### src/rtl/sqrt_job_sequencer.sv
// Square-root job sequencer: accepts operands on a valid/ready stream, presents
// each one to the root datapath, pulses Start to the controller, waits for Done
// (guarded by a watchdog) and returns the captured root on an output stream.
// One pending slot lets the next operand queue while a result is unconsumed.
module sqrt_job_sequencer #(
   parameter int WIDTH     = 16,
   parameter int RES_WIDTH = 8,
   parameter int TIMEOUT   = 64
) (
   input  logic                 clk,
   input  logic                 CLR,
   input  logic                 in_valid,
   output logic                 in_ready,
   input  logic [WIDTH-1:0]     in_data,
   output logic                 Start,
   input  logic                 Done,
   output logic [WIDTH-1:0]     dp_operand,
   input  logic [RES_WIDTH-1:0] dp_result,
   output logic                 out_valid,
   input  logic                 out_ready,
   output logic [RES_WIDTH-1:0] out_data,
   output logic                 out_err,
   output logic                 busy
);

   // Watchdog only needs to reach TIMEOUT-1 before the abort fires.
   localparam int WD_W = (TIMEOUT > 2) ? $clog2(TIMEOUT) : 1;
   localparam logic [WD_W-1:0] WD_LAST = WD_W'(TIMEOUT - 1);

   typedef enum logic [1:0] {
      S_IDLE  = 2'd0,
      S_START = 2'd1,
      S_WAIT  = 2'd2,
      S_OUT   = 2'd3
   } state_t;

   state_t            state_reg;
   logic              pend_valid_reg;
   logic [WIDTH-1:0]  pend_data_reg;
   logic [WD_W-1:0]   wd_cnt_reg;
   logic              in_fire;
   logic              out_fire;

   // Operands are taken when idle, or while a result waits and the slot is free.
   assign in_ready = (state_reg == S_IDLE) ||
                     ((state_reg == S_OUT) && !pend_valid_reg);
   assign in_fire  = in_valid & in_ready;
   assign out_fire = out_valid & out_ready;

   // Sequencer FSM with all outputs registered; Done matters only in S_WAIT.
   always_ff @(posedge clk or negedge CLR) begin
      if (!CLR) begin
         state_reg      <= S_IDLE;
         Start          <= 1'b0;
         out_valid      <= 1'b0;
         out_err        <= 1'b0;
         out_data       <= '0;
         dp_operand     <= '0;
         pend_valid_reg <= 1'b0;
         pend_data_reg  <= '0;
         wd_cnt_reg     <= '0;
         busy           <= 1'b0;
      end else begin
         Start <= 1'b0;
         case (state_reg)
            S_IDLE: begin
               if (in_fire) begin
                  dp_operand <= in_data;
                  Start      <= 1'b1;
                  busy       <= 1'b1;
                  state_reg  <= S_START;
               end
            end

            S_START: begin
               wd_cnt_reg <= '0;
               state_reg  <= S_WAIT;
            end

            S_WAIT: begin
               wd_cnt_reg <= wd_cnt_reg + 1'b1;
               if (Done) begin
                  out_data  <= dp_result;
                  out_err   <= 1'b0;
                  out_valid <= 1'b1;
                  state_reg <= S_OUT;
               end else if (wd_cnt_reg == WD_LAST) begin
                  out_data  <= '0;
                  out_err   <= 1'b1;
                  out_valid <= 1'b1;
                  state_reg <= S_OUT;
               end
            end

            S_OUT: begin
               if (out_fire) begin
                  out_valid <= 1'b0;
                  if (pend_valid_reg) begin
                     // Back-to-back job from the pending slot.
                     dp_operand     <= pend_data_reg;
                     pend_valid_reg <= 1'b0;
                     Start          <= 1'b1;
                     state_reg      <= S_START;
                  end else if (in_fire) begin
                     // Operand arriving with the handshake bypasses the slot.
                     dp_operand <= in_data;
                     Start      <= 1'b1;
                     state_reg  <= S_START;
                  end else begin
                     busy      <= 1'b0;
                     state_reg <= S_IDLE;
                  end
               end else if (in_fire) begin
                  pend_data_reg  <= in_data;
                  pend_valid_reg <= 1'b1;
               end
            end

            default: begin
               busy      <= 1'b0;
               state_reg <= S_IDLE;
            end
         endcase
      end
   end

endmodule

### config.mk
export PLATFORM = asap7
export DESIGN_NAME = sqrt_job_sequencer
export DESIGN_NICKNAME = d
export VERILOG_FILES = /design/src/rtl/sqrt_job_sequencer.sv
export SDC_FILE = /design/constraint.sdc
export NUM_CORES = 1
export LEC_CHECK = 0
export BUFFER_PORTS_ARGS = -buffer_cell BUFx2_ASAP7_75t_R
export CAP_MARGIN = 10
export CORE_MARGIN = 1
export CORE_UTILIZATION = 57
export CORNER = TC
export DETAILED_ROUTE_END_ITERATION = 12
export PLACE_DENSITY = 0.79
export SYNTH_ARGS = -nofsm -noshare
export SYNTH_HDL_FRONTEND = slang
export SYNTH_SLANG_ARGS = --single-unit
### constraint.sdc
# times in ps, capacitances in fF
create_clock -name clk -period 315 [get_ports clk]
set_input_delay 31.5 -clock clk [delete_from_list [all_inputs] [get_ports clk]]
set_output_delay 31.5 -clock clk [all_outputs]
set_load 5 [all_outputs]
==> run_results.csv, run 1 <==
group,metric,value,unit
final_layout,synthToLayoutAreaGrowth,24.1,%
sta,final_hold_viol_count,0,
routing,first_pass_iters,5,
worst_setup_path,required,284,ps
worst_setup_path,cpPeakStageDelay,82,ps
worst_setup_path,timing_worst_setup_path_type,"flop to primary output",
clocking,holdBufCountCts,29,
global_route,grt_overflow,0,
routing,totalWireLength,860,um
placement,detailedPlacementHpwl,585,um
sta,finalSetupViolCount,0,
worst_setup_path,critical_path_peak_fanout,20,
worst_setup_path,cp_top_family,"flip-flops",
clocking,clk_path_buf_depth,2,
placement,routabilityCongestion,0.552,
final_layout,drive_above_1_share,0.331,
clocking,clockRootBuffer,"BUFx2",
routing,avgRoutedWirePerCell,1.76,um
worst_setup_path,timing.rr.end,"out_data[0]",
worst_setup_path,rr_startpoint,"state_reg[1]",
clocking,clock_tree_from_tritoncts,"built",
placement,placement.io_buffers,57,
synth,synth_cell_type_count,26,
floorplanning,die-height,10.6,um
placement,post_placement_cell_count,450,
hold_path,worst_hold_startpoint,"in_data[12]",
sta,slew_violations,0,
synth,synth.area.top_cells,"DFFASRHQNx1 48%, AO21x1 8.1%, AO32x1 7.5%",
synth,postSynth.topFlopCell,"DFFASRHQNx1",
clocking,clkSlewWorstSetupHoldPaths,47,ps
clocking,cts.repair.resized,0,
hold_path,hold_path.class,"primary input to flop",
floorplanning,core,71.4,um2
power,ir_worst_vdd,3.73,mV
clocking,cts_htree_levels,2,
synth,post_synth_and_or_nand_nor_area_fraction,0.129,
floorplanning,placementRows,31,
sta,max_freq,3510,MHz
sta,rsz_0062_raised_after_global_routing,"no",
sta,maxSlewHeadroom,0.250,
floorplanning,die-area,112,um2
worst_setup_path,critical_path.cell_chain,"NOR2x2 > BUFx3 > AO21x1 > BUFx2",
floorplanning,start_util,0.587,
global_route,grt_start_max_net_pins,54,
synth,synth_area,41.9,um2
synth,synth_area_leader_cell,"DFFASRHQNx1",
status,run_status,"finished clean",
routing,via_per_inst,6.84,
hold_path,hold-path-endpoint,"pend_data_reg[12]",
worst_setup_path,reg2reg_slack,34,ps
power,power,0.887,mW
synth,most_common_cell_in_the_synthesized_netlist,"DFFASRHQNx1",
worst_setup_path,end_kind,"primary output",
power,power.density_cell_area,17100,mW/mm2
clocking,cts_num_sinks,53,
routing,vias,3338,
routing,ant_nets,0,
worst_setup_path,critical_path.slowest_cell,"DFFASRHQNx1",
worst_setup_path,cp.arrival,254,ps
synth,yosys.area.top_type_share,0.479,
synth,netlist_top_cells_count,"53 x DFFASRHQNx1, 40 x INVx1, 39 x AO21x1, 34 x NOR2x1, 27 x AO32x1",
clocking,cts-buffers-inserted,5,
sta,layout_min_cycle_time,285,ps
synth,synth_compound_gate_area_share,0.296,
worst_setup_path,r2r.worst_path.cells,6,
synth,synth_seq_cells,53,
sta,finalCritPeriodShare,0.906,
global_route,grt_pass1_wl,1400,um
clocking,insertion_delay,59,ps
routing,drc,0,
worst_setup_path,startpoint_type,"flop",
synth,dominant_combinational_cell_family_by_area_after_synthesis,"compound AO/OA/AOI/OAI gates",
sta,worst_clock_skew,6.05,ps
worst_setup_path,crit_cells,4,
worst_setup_path,worst-path-buf-inv,2,
synth,synthCells,294,
synth,synth_fa_ha_area_frac,0,
sta,worst_slew_pin_slew,240,ps
sta,fin_setup_tns,0,ps
hold_path,hold-path-cell-count,3,
run,drv.max_cap_violation_count,0,
global_route,grt_use_total,0.0962,
final_layout,num_antenna_cells,0,
synth,yosys.area_share.xor_xnor,0,
synth,asyncSetResetFlopFracSynth,1.00,
power,cellLeakagePower,34.2,nW
synth,syn_area_cell,0.143,um2
global_route,grt_pass1_vias,3047,
routing,drt_first_iter_violations,119,
final_layout,fin_cells,488,
synth,synth_seq_area_share,0.479,
synth,synth.yosys.warnings,1,
clocking,cts_post_setup_buffers_inserted,0,
final_layout,fill_cells,399,
floorplanning,die_span_in_x,10.6,um
final_layout,final_nets,454,
floorplanning,ioPinCount,58,
-- area by class of cell --
class	count	area [um2]	area share
clock buffer	7	0.773	0.0149
clock inverter	1	0.0875	0.00168
inverter	41	1.81	0.0348
multi-input combinational	174	17.8	0.342
sequential	53	20.1	0.386
tap	62	1.81	0.0348
tie	53	2.32	0.0446
timing repair buffer	97	7.33	0.141
-- worst reg2reg max path, stage delays in order (launching register included) --
cell         delay, ps
DFFASRHQNx1         79
BUFx3               32
INVx1               30
NAND2x1             41
OR2x2               40
AO32x1              30
BUFx2               19
-- cell families (layout without fill, tap and decap cells) --
group,count (synthesis),count (layout)
flip-flops,53,53
AND/OR/NAND/NOR,60,60
AO/OA/AOI/OAI,114,114
other,1,53
buffers and inverters,66,146
-- cells in the final DEF, fill, tap and decap left out, types with 4 or more instances in the layout --
master / netlist / routed
AO21x1: 39 / 39
TIEHIx1: 1 / 53
BUFx2: 14 / 92
NOR2x1: 34 / 34
AND3x1: 4 / 4
OR3x1: 4 / 4
OA21x2: 22 / 22
NAND2x1: 4 / 4
OR4x1: 4 / 4
AO32x1: 27 / 27
INVx1: 40 / 40
BUFx3: 7 / 8
AND2x2: 5 / 5
DFFASRHQNx1: 53 / 53
AO221x1: 16 / 16
-- metrics by stage --
stage	utilization	area [um2]	setup slack, ps	hold slack [ps]
3_3_place_gp	0.686	49.0	58.2	58.9
3_5_place_dp	0.686	49.0	52.0	58.7
4_1_cts	0.727	51.9	29.4	0.0879
6_report	0.728	52.0	29.7	3.54
2_1_floorplan	-	44.2	68.6	10.3
5_1_grt	0.728	52.0	19.0	0.0123
-- how the worst max path moves through the flow --
| stage | start | end | slack (ps) |
|---|---|---|---|
| final | state_reg[0] | in_ready | 30 |
| after global routing | state_reg[0] | in_ready | 19 |
| after CTS | state_reg[0] | in_ready | 29 |
| after detailed placement | state_reg[1] | dp_operand[13] | 52 |
| after global placement | state_reg[1] | dp_operand[11] | 58 |
| after floorplan | out_valid | dp_operand[10] | 69 |
-- power by group --
| part | internal [mW] | switching (mW) |
|---|---|---|
| Combinational | 0.214 | 0.209 |
| Sequential | 0.306 | 0.0510 |
| Clock | 0.0445 | 0.0633 |
| Total | 0.564 | 0.323 |
-- per-layer routing --
layer | global-route usage | wire length, um | up-vias
M7 | 0 | 0 | -
M1 | - | - | 1248
M2 | 0.211 | 276 | 1780
M5 | 0.0334 | 43 | 0
M6 | 0 | 0 | 0
M4 | 0.0292 | 105 | 50
M3 | 0.197 | 435 | 260
No activity file was read; power rests on OpenSTA's default activity.
==> run 2: changes to the inputs <==
- CORE_UTILIZATION: 57 -> 51
- PLACE_DENSITY: 0.79 -> 0.75
- clock period: 315 -> 250 ps (I/O delays scaled with it)
==> run 2 against run 1 <==
Via count increased by 7.2%. Count of clock-buffer cells in the layout unchanged. Register-to-register slack got worse by 42 ps. Hold slack got worse by 1.3 ps. First-iteration DRC count decreased by 18%. Combinational power increased by 31%. Final cell count increased by 9.0%. Clock skew increased by 0.24 ps. Critical path depth increased by 3. Non-clock buffer count increased by 41. Largest cell class unchanged. Sequential share of layout area decreased by 2.7 points. The run now ends with negative setup slack unresolved.
==> run_results.csv, run 2 (same netlist as run 1, synthesis figures left out) <==
group,metric,value,unit
worst_setup_path,timing.rr.end,"pend_data_reg[13]",
routing,via_per_inst,6.72,
final_layout,fill_cells,433,
floorplanning,placementRows,33,
worst_setup_path,cp.arrival,298,ps
clocking,clock_tree_from_tritoncts,"built",
clocking,clk_path_buf_depth,2,
sta,rsz_0062_raised_after_global_routing,"yes",
global_route,grt_overflow,0,
power,power.density_cell_area,19800,mW/mm2
floorplanning,core,80.4,um2
sta,finalCritPeriodShare,1.03,
global_route,grt_start_max_net_pins,35,
worst_setup_path,reg2reg_slack,-8,ps
final_layout,regArea,20.1,um2
run,drv.max_cap_violation_count,0,
sta,maxSlewHeadroom,0.715,
routing,first_pass_iters,4,
worst_setup_path,rr_startpoint,"state_reg[1]",
floorplanning,die-area,122,um2
clocking,cts_num_sinks,53,
routing,ant_nets,0,
sta,smallest_setup_slack_after_layout,-7.89,ps
clocking,insertion_delay,57,ps
global_route,grtUsagem3,0.208,
status,violations,"negative setup slack",
power,ir_worst_vdd,5.03,mV
power,cellLeakagePower,41.0,nW
sta,final_hold_viol_count,0,
sta,layout_min_cycle_time,258,ps
sta,slew_violations,0,
sta,finalSetupViolCount,17,
routing,drc,0,
routing,totalWireLength,976,um
floorplanning,ioPinCount,58,
global_route,grt_pass1_vias,3286,
sta,max_freq,3880,MHz
sta,worst_slew_pin_slew,91.2,ps
placement,routabilityCongestion,0.564,
hold_path,hold-path-cell-count,3,
clocking,cts_htree_levels,2,
hold_path,worst_hold_startpoint,"in_data[11]",
placement,placement.io_buffers,57,
routing,route.layer.m2.wl,308,um
final_layout,synthToLayoutAreaGrowth,33.3,%
clocking,clkSlewWorstSetupHoldPaths,45,ps
worst_setup_path,required,290,ps
hold_path,hold-path-endpoint,"pend_data_reg[11]",
floorplanning,die-height,11.1,um
global_route,grt_use_total,0.0946,
sta,worst_clock_skew,6.29,ps
floorplanning,start_util,0.522,
final_layout,drive_above_1_share,0.397,
final_layout,num_antenna_cells,0,
final_layout,fin_cells,532,
worst_setup_path,startpoint_type,"flop",
clocking,cts-buffers-inserted,5,
global_route,grt_most_used_layer,"M3",
final_layout,layout.cells.most_common,"BUFx2",
routing,drt_first_iter_violations,97,
worst_setup_path,r2r.worst_path.cells,7,
final_layout,multi_input_comb_area,18.0,um2
global_route,grt_use_m4,0.0230,
routing,vias,3577,
placement,detailedPlacementHpwl,630,um
clocking,clockRootBuffer,"BUFx2",
worst_setup_path,end_kind,"flop",
status,run_status,"finished with violations",
worst_setup_path,timing_worst_setup_path_type,"flop to flop",
final_layout,final_nets,495,
final_layout,final_core_utilization,0.696,
routing,avgRoutedWirePerCell,1.83,um
global_route,grt_pass1_wl,1500,um
floorplanning,die_span_in_x,11.1,um
final_layout,most-common-layout-cells,"112 x BUFx2, 53 x DFFASRHQNx1, 53 x TIEHIx1",
routing,m4_wire_len,116,um
worst_setup_path,critical_path_peak_fanout,16,
hold_path,hold_path.class,"primary input to flop",
global_route,grtUsagem2,0.201,
routing,m3_length,514,um
placement,post_placement_cell_count,465,
[run 2: worst max-delay path by stage]
stage                     cells after the start    startpoint                 to  slack [ps]
after floorplan                               6     out_valid     dp_operand[10]           4
after detailed placement                      4  state_reg[1]      dp_operand[4]           5
after global placement                        4  state_reg[1]      dp_operand[8]          10
after global routing                          5  state_reg[1]           in_ready         -16
after CTS                                     5  state_reg[1]           in_ready          -5
final                                         7  state_reg[1]  pend_data_reg[13]          -8
[run 2: critical path: stages, from the launching register on]
cell         delay (ps)
DFFASRHQNx1          71
BUFx3                26
NOR2x2               13
BUFx3                24
OA211x2              45
BUFx12f              28
NOR2x1               13
AO21x1               18
[run 2: timing repair]
action	4_1_cts	5_1_grt
setup endpoints to repair	12	47
hold buffers	44	6
setup buffers	8	1
pin swaps	3	0
gates resized for setup	8	9
gates cloned	0	1
endpoints found under the hold margin	44	6
[run 2: cell type report]
type / instances / area share
clock buffers: 7 / 0.0110
inverters: 41 / 0.0329
multi-input cells: 174 / 0.322
flip-flops and latches: 53 / 0.360
well taps: 66 / 0.0344
tie cells: 53 / 0.0415
repair buffers: 138 / 0.198
[run 2: power breakdown]
part           internal (mW)  switching, mW
logic                  0.276          0.277
clock network         0.0379         0.0746
registers              0.385         0.0574
[run 2: metal layers]
layer	part of all wire	vias to the layer above
M4	0.12	46
M3	0.53	286
M6	0	0
M5	0.038	0
M2	0.32	1916
M1	-	1329
M7	0	-
[run 2: per-stage QoR]
stage	setup WS [ps]	TNS [ps]	power, mW	area (um2)	hold WS, ps
6_report	-7.89	-53.6	1.11	55.9	2.27
5_1_grt	-15.7	-191	1.14	55.9	0.299
4_1_cts	-4.53	-4.91	1.10	55.0	0.238
3_5_place_dp	4.67	0	0.986	50.1	41.7
3_3_place_gp	9.80	0	0.979	50.1	41.4
2_1_floorplan	3.56	0	0.862	44.2	3.84
==> run 3: changes to the inputs <==
- CORE_UTILIZATION: 51 -> 57
- PLACE_DENSITY: 0.75 -> 0.79
- clock period: 250 -> 240 ps (I/O delays scaled with it)
==> run 3 against run 2 <==
The run still ends with negative setup slack unresolved. Hold slack better by 7.9 ps. Global-route usage up 0.66 points. Combinational power up 6.0%. Critical path depth down 3. First-iteration DRC count up 56%. Via count up 2.2%. Core utilization up 11 points. Clock skew up 0.079 ps. Total power up 6.4%.
==> run_results.csv, run 3 (same netlist as run 1, synthesis figures left out) <==
group,metric,value,unit
routing,m3_length,487,um
power,cellLeakagePower,44.8,nW
clocking,cts_htree_levels,2,
floorplanning,ioPinCount,58,
final_layout,final_nets,506,
routing,route.layer.m2.wl,294,um
clocking,clock_tree_from_tritoncts,"built",
final_layout,most-common-layout-cells,"117 x BUFx2, 53 x DFFASRHQNx1, 53 x TIEHIx1",
routing,vias,3657,
sta,layout_min_cycle_time,264,ps
floorplanning,die-height,10.6,um
routing,via_per_inst,6.77,
status,run_status,"finished with violations",
sta,worst_clock_skew,6.37,ps
floorplanning,die_span_in_x,10.6,um
power,ir_worst_vdd,4.73,mV
routing,avgRoutedWirePerCell,1.76,um
placement,post_placement_cell_count,466,
final_layout,fill_cells,352,
sta,finalCritPeriodShare,1.10,
placement,detailedPlacementHpwl,617,um
clocking,clkSlewWorstSetupHoldPaths,47,ps
global_route,grt_pass1_vias,3254,
worst_setup_path,critical_path_peak_fanout,3,
global_route,grt_start_max_net_pins,30,
clocking,cts_num_sinks,53,
final_layout,drive_above_1_share,0.431,
final_layout,fin_cells,540,
clocking,insertion_delay,58,ps
placement,routabilityCongestion,0.568,
sta,slew_violations,0,
final_layout,final_core_utilization,0.809,
worst_setup_path,startpoint_type,"flop",
final_layout,synthToLayoutAreaGrowth,37.8,%
sta,final_hold_viol_count,0,
global_route,grt_overflow,0,
worst_setup_path,cp.arrival,240,ps
routing,ant_nets,0,
final_layout,layout.cells.most_common,"BUFx2",
run,drv.max_cap_violation_count,0,
worst_setup_path,timing_worst_setup_path_type,"flop to primary output",
sta,finalSetupViolCount,35,
sta,holdWs,10.1,ps
hold_path,hold_path.class,"primary input to asynchronous set/reset pin",
placement,placement.io_buffers,57,
routing,totalWireLength,949,um
routing,first_pass_iters,4,
clocking,clockRootBuffer,"BUFx2",
placement,dpl_cell_area,50.5,um2
power,power.density_cell_area,20400,mW/mm2
placement,placement.setup.worst_slack,-5.55,ps
sta,max_freq,3790,MHz
worst_setup_path,required,216,ps
routing,m4_wire_len,129,um
status,violations,"negative setup slack",
sta,worst_slew_pin_slew,112,ps
sta,smallest_setup_slack_after_layout,-23.8,ps
floorplanning,die-area,112,um2
sta,maxSlewHeadroom,0.650,
final_layout,post-route-cell-area,57.8,um2
floorplanning,core,71.4,um2
global_route,grt_use_total,0.101,
clocking,clk_path_buf_depth,2,
global_route,grt_pass1_wl,1470,um
final_layout,num_antenna_cells,0,
worst_setup_path,end_kind,"primary output",
routing,drc,0,
floorplanning,placementRows,31,
routing,drt_first_iter_violations,151,
floorplanning,start_util,0.587,
sta,rsz_0062_raised_after_global_routing,"yes",
clocking,cts-buffers-inserted,5,
run 3: cell types whose count changed in the layout (fill, tap and decap cells not counted), sizes merged:
cell	delta
BUF	+11
INV	+1
run 3: area by class of cell:
cell class                 count  area, um2  share of cell area
sequential                    53       20.1               0.348
multi-input combinational    174       18.7               0.323
inverter                      41       1.82              0.0315
clock buffer                   7      0.612              0.0106
tie                           53       2.32              0.0401
tap                           62       1.81              0.0313
clock inverter                 1     0.0729             0.00126
timing repair buffer         149       12.4               0.214
run 3: worst max-delay path, stage by stage (launching register included):
cell and delay [ps]:
DFFASRHQNx1 85, AND2x4 33, BUFx12f 17, AO21x1 22
BUFx3 24
run 3: what timing repair did:
item / 4_1_cts / 5_1_grt
gates resized for setup: 5 / 33
setup endpoints to repair: 17 / 42
cloned: 0 / 5
setup buffers: 5 / 4
hold endpoints to repair: 50 / 0
pin swaps: 3 / 13
hold buffers: 53 / 0
run 3: through the flow:
stage               TNS (ps)  power, mW
finish                  -428       1.18
floorplan              -27.2      0.898
detailed placement     -68.3       1.03
CTS                     -230       1.16
global route            -539       1.21
global placement           0       1.02
run 3: where the power goes:
part | internal, mW | switching, mW | total [mW]
clock | 0.0412 | 0.0807 | 0.122
combinational | 0.298 | 0.288 | 0.586
sequential | 0.401 | 0.0702 | 0.471
run 3: worst paths after layout:
path	slack, ps	startpoint	cells past startpoint	end
min in group clk	11	out_ready	4	out_valid
hold reg to reg	67	out_data[1]	2	out_data[1]
max in group asynchronous	176	CLR	4	dp_operand[14]
hold / removal	10	CLR	4	pend_data_reg[15]
setup reg to reg	-19	state_reg[0]	6	pend_data_reg[2]
setup / recovery	-24	state_reg[0]	4	in_ready
run 3: per-layer routing:
| metal | share of wire | up-vias | track usage |
|---|---|---|---|
| M7 | 0 | - | 0 |
| M6 | 0 | 0 | 0 |
| M5 | 0.039 | 0 | 0.0266 |
| M4 | 0.14 | 49 | 0.0277 |
| M3 | 0.51 | 332 | 0.212 |
| M2 | 0.31 | 1924 | 0.227 |
| M1 | - | 1352 | - |
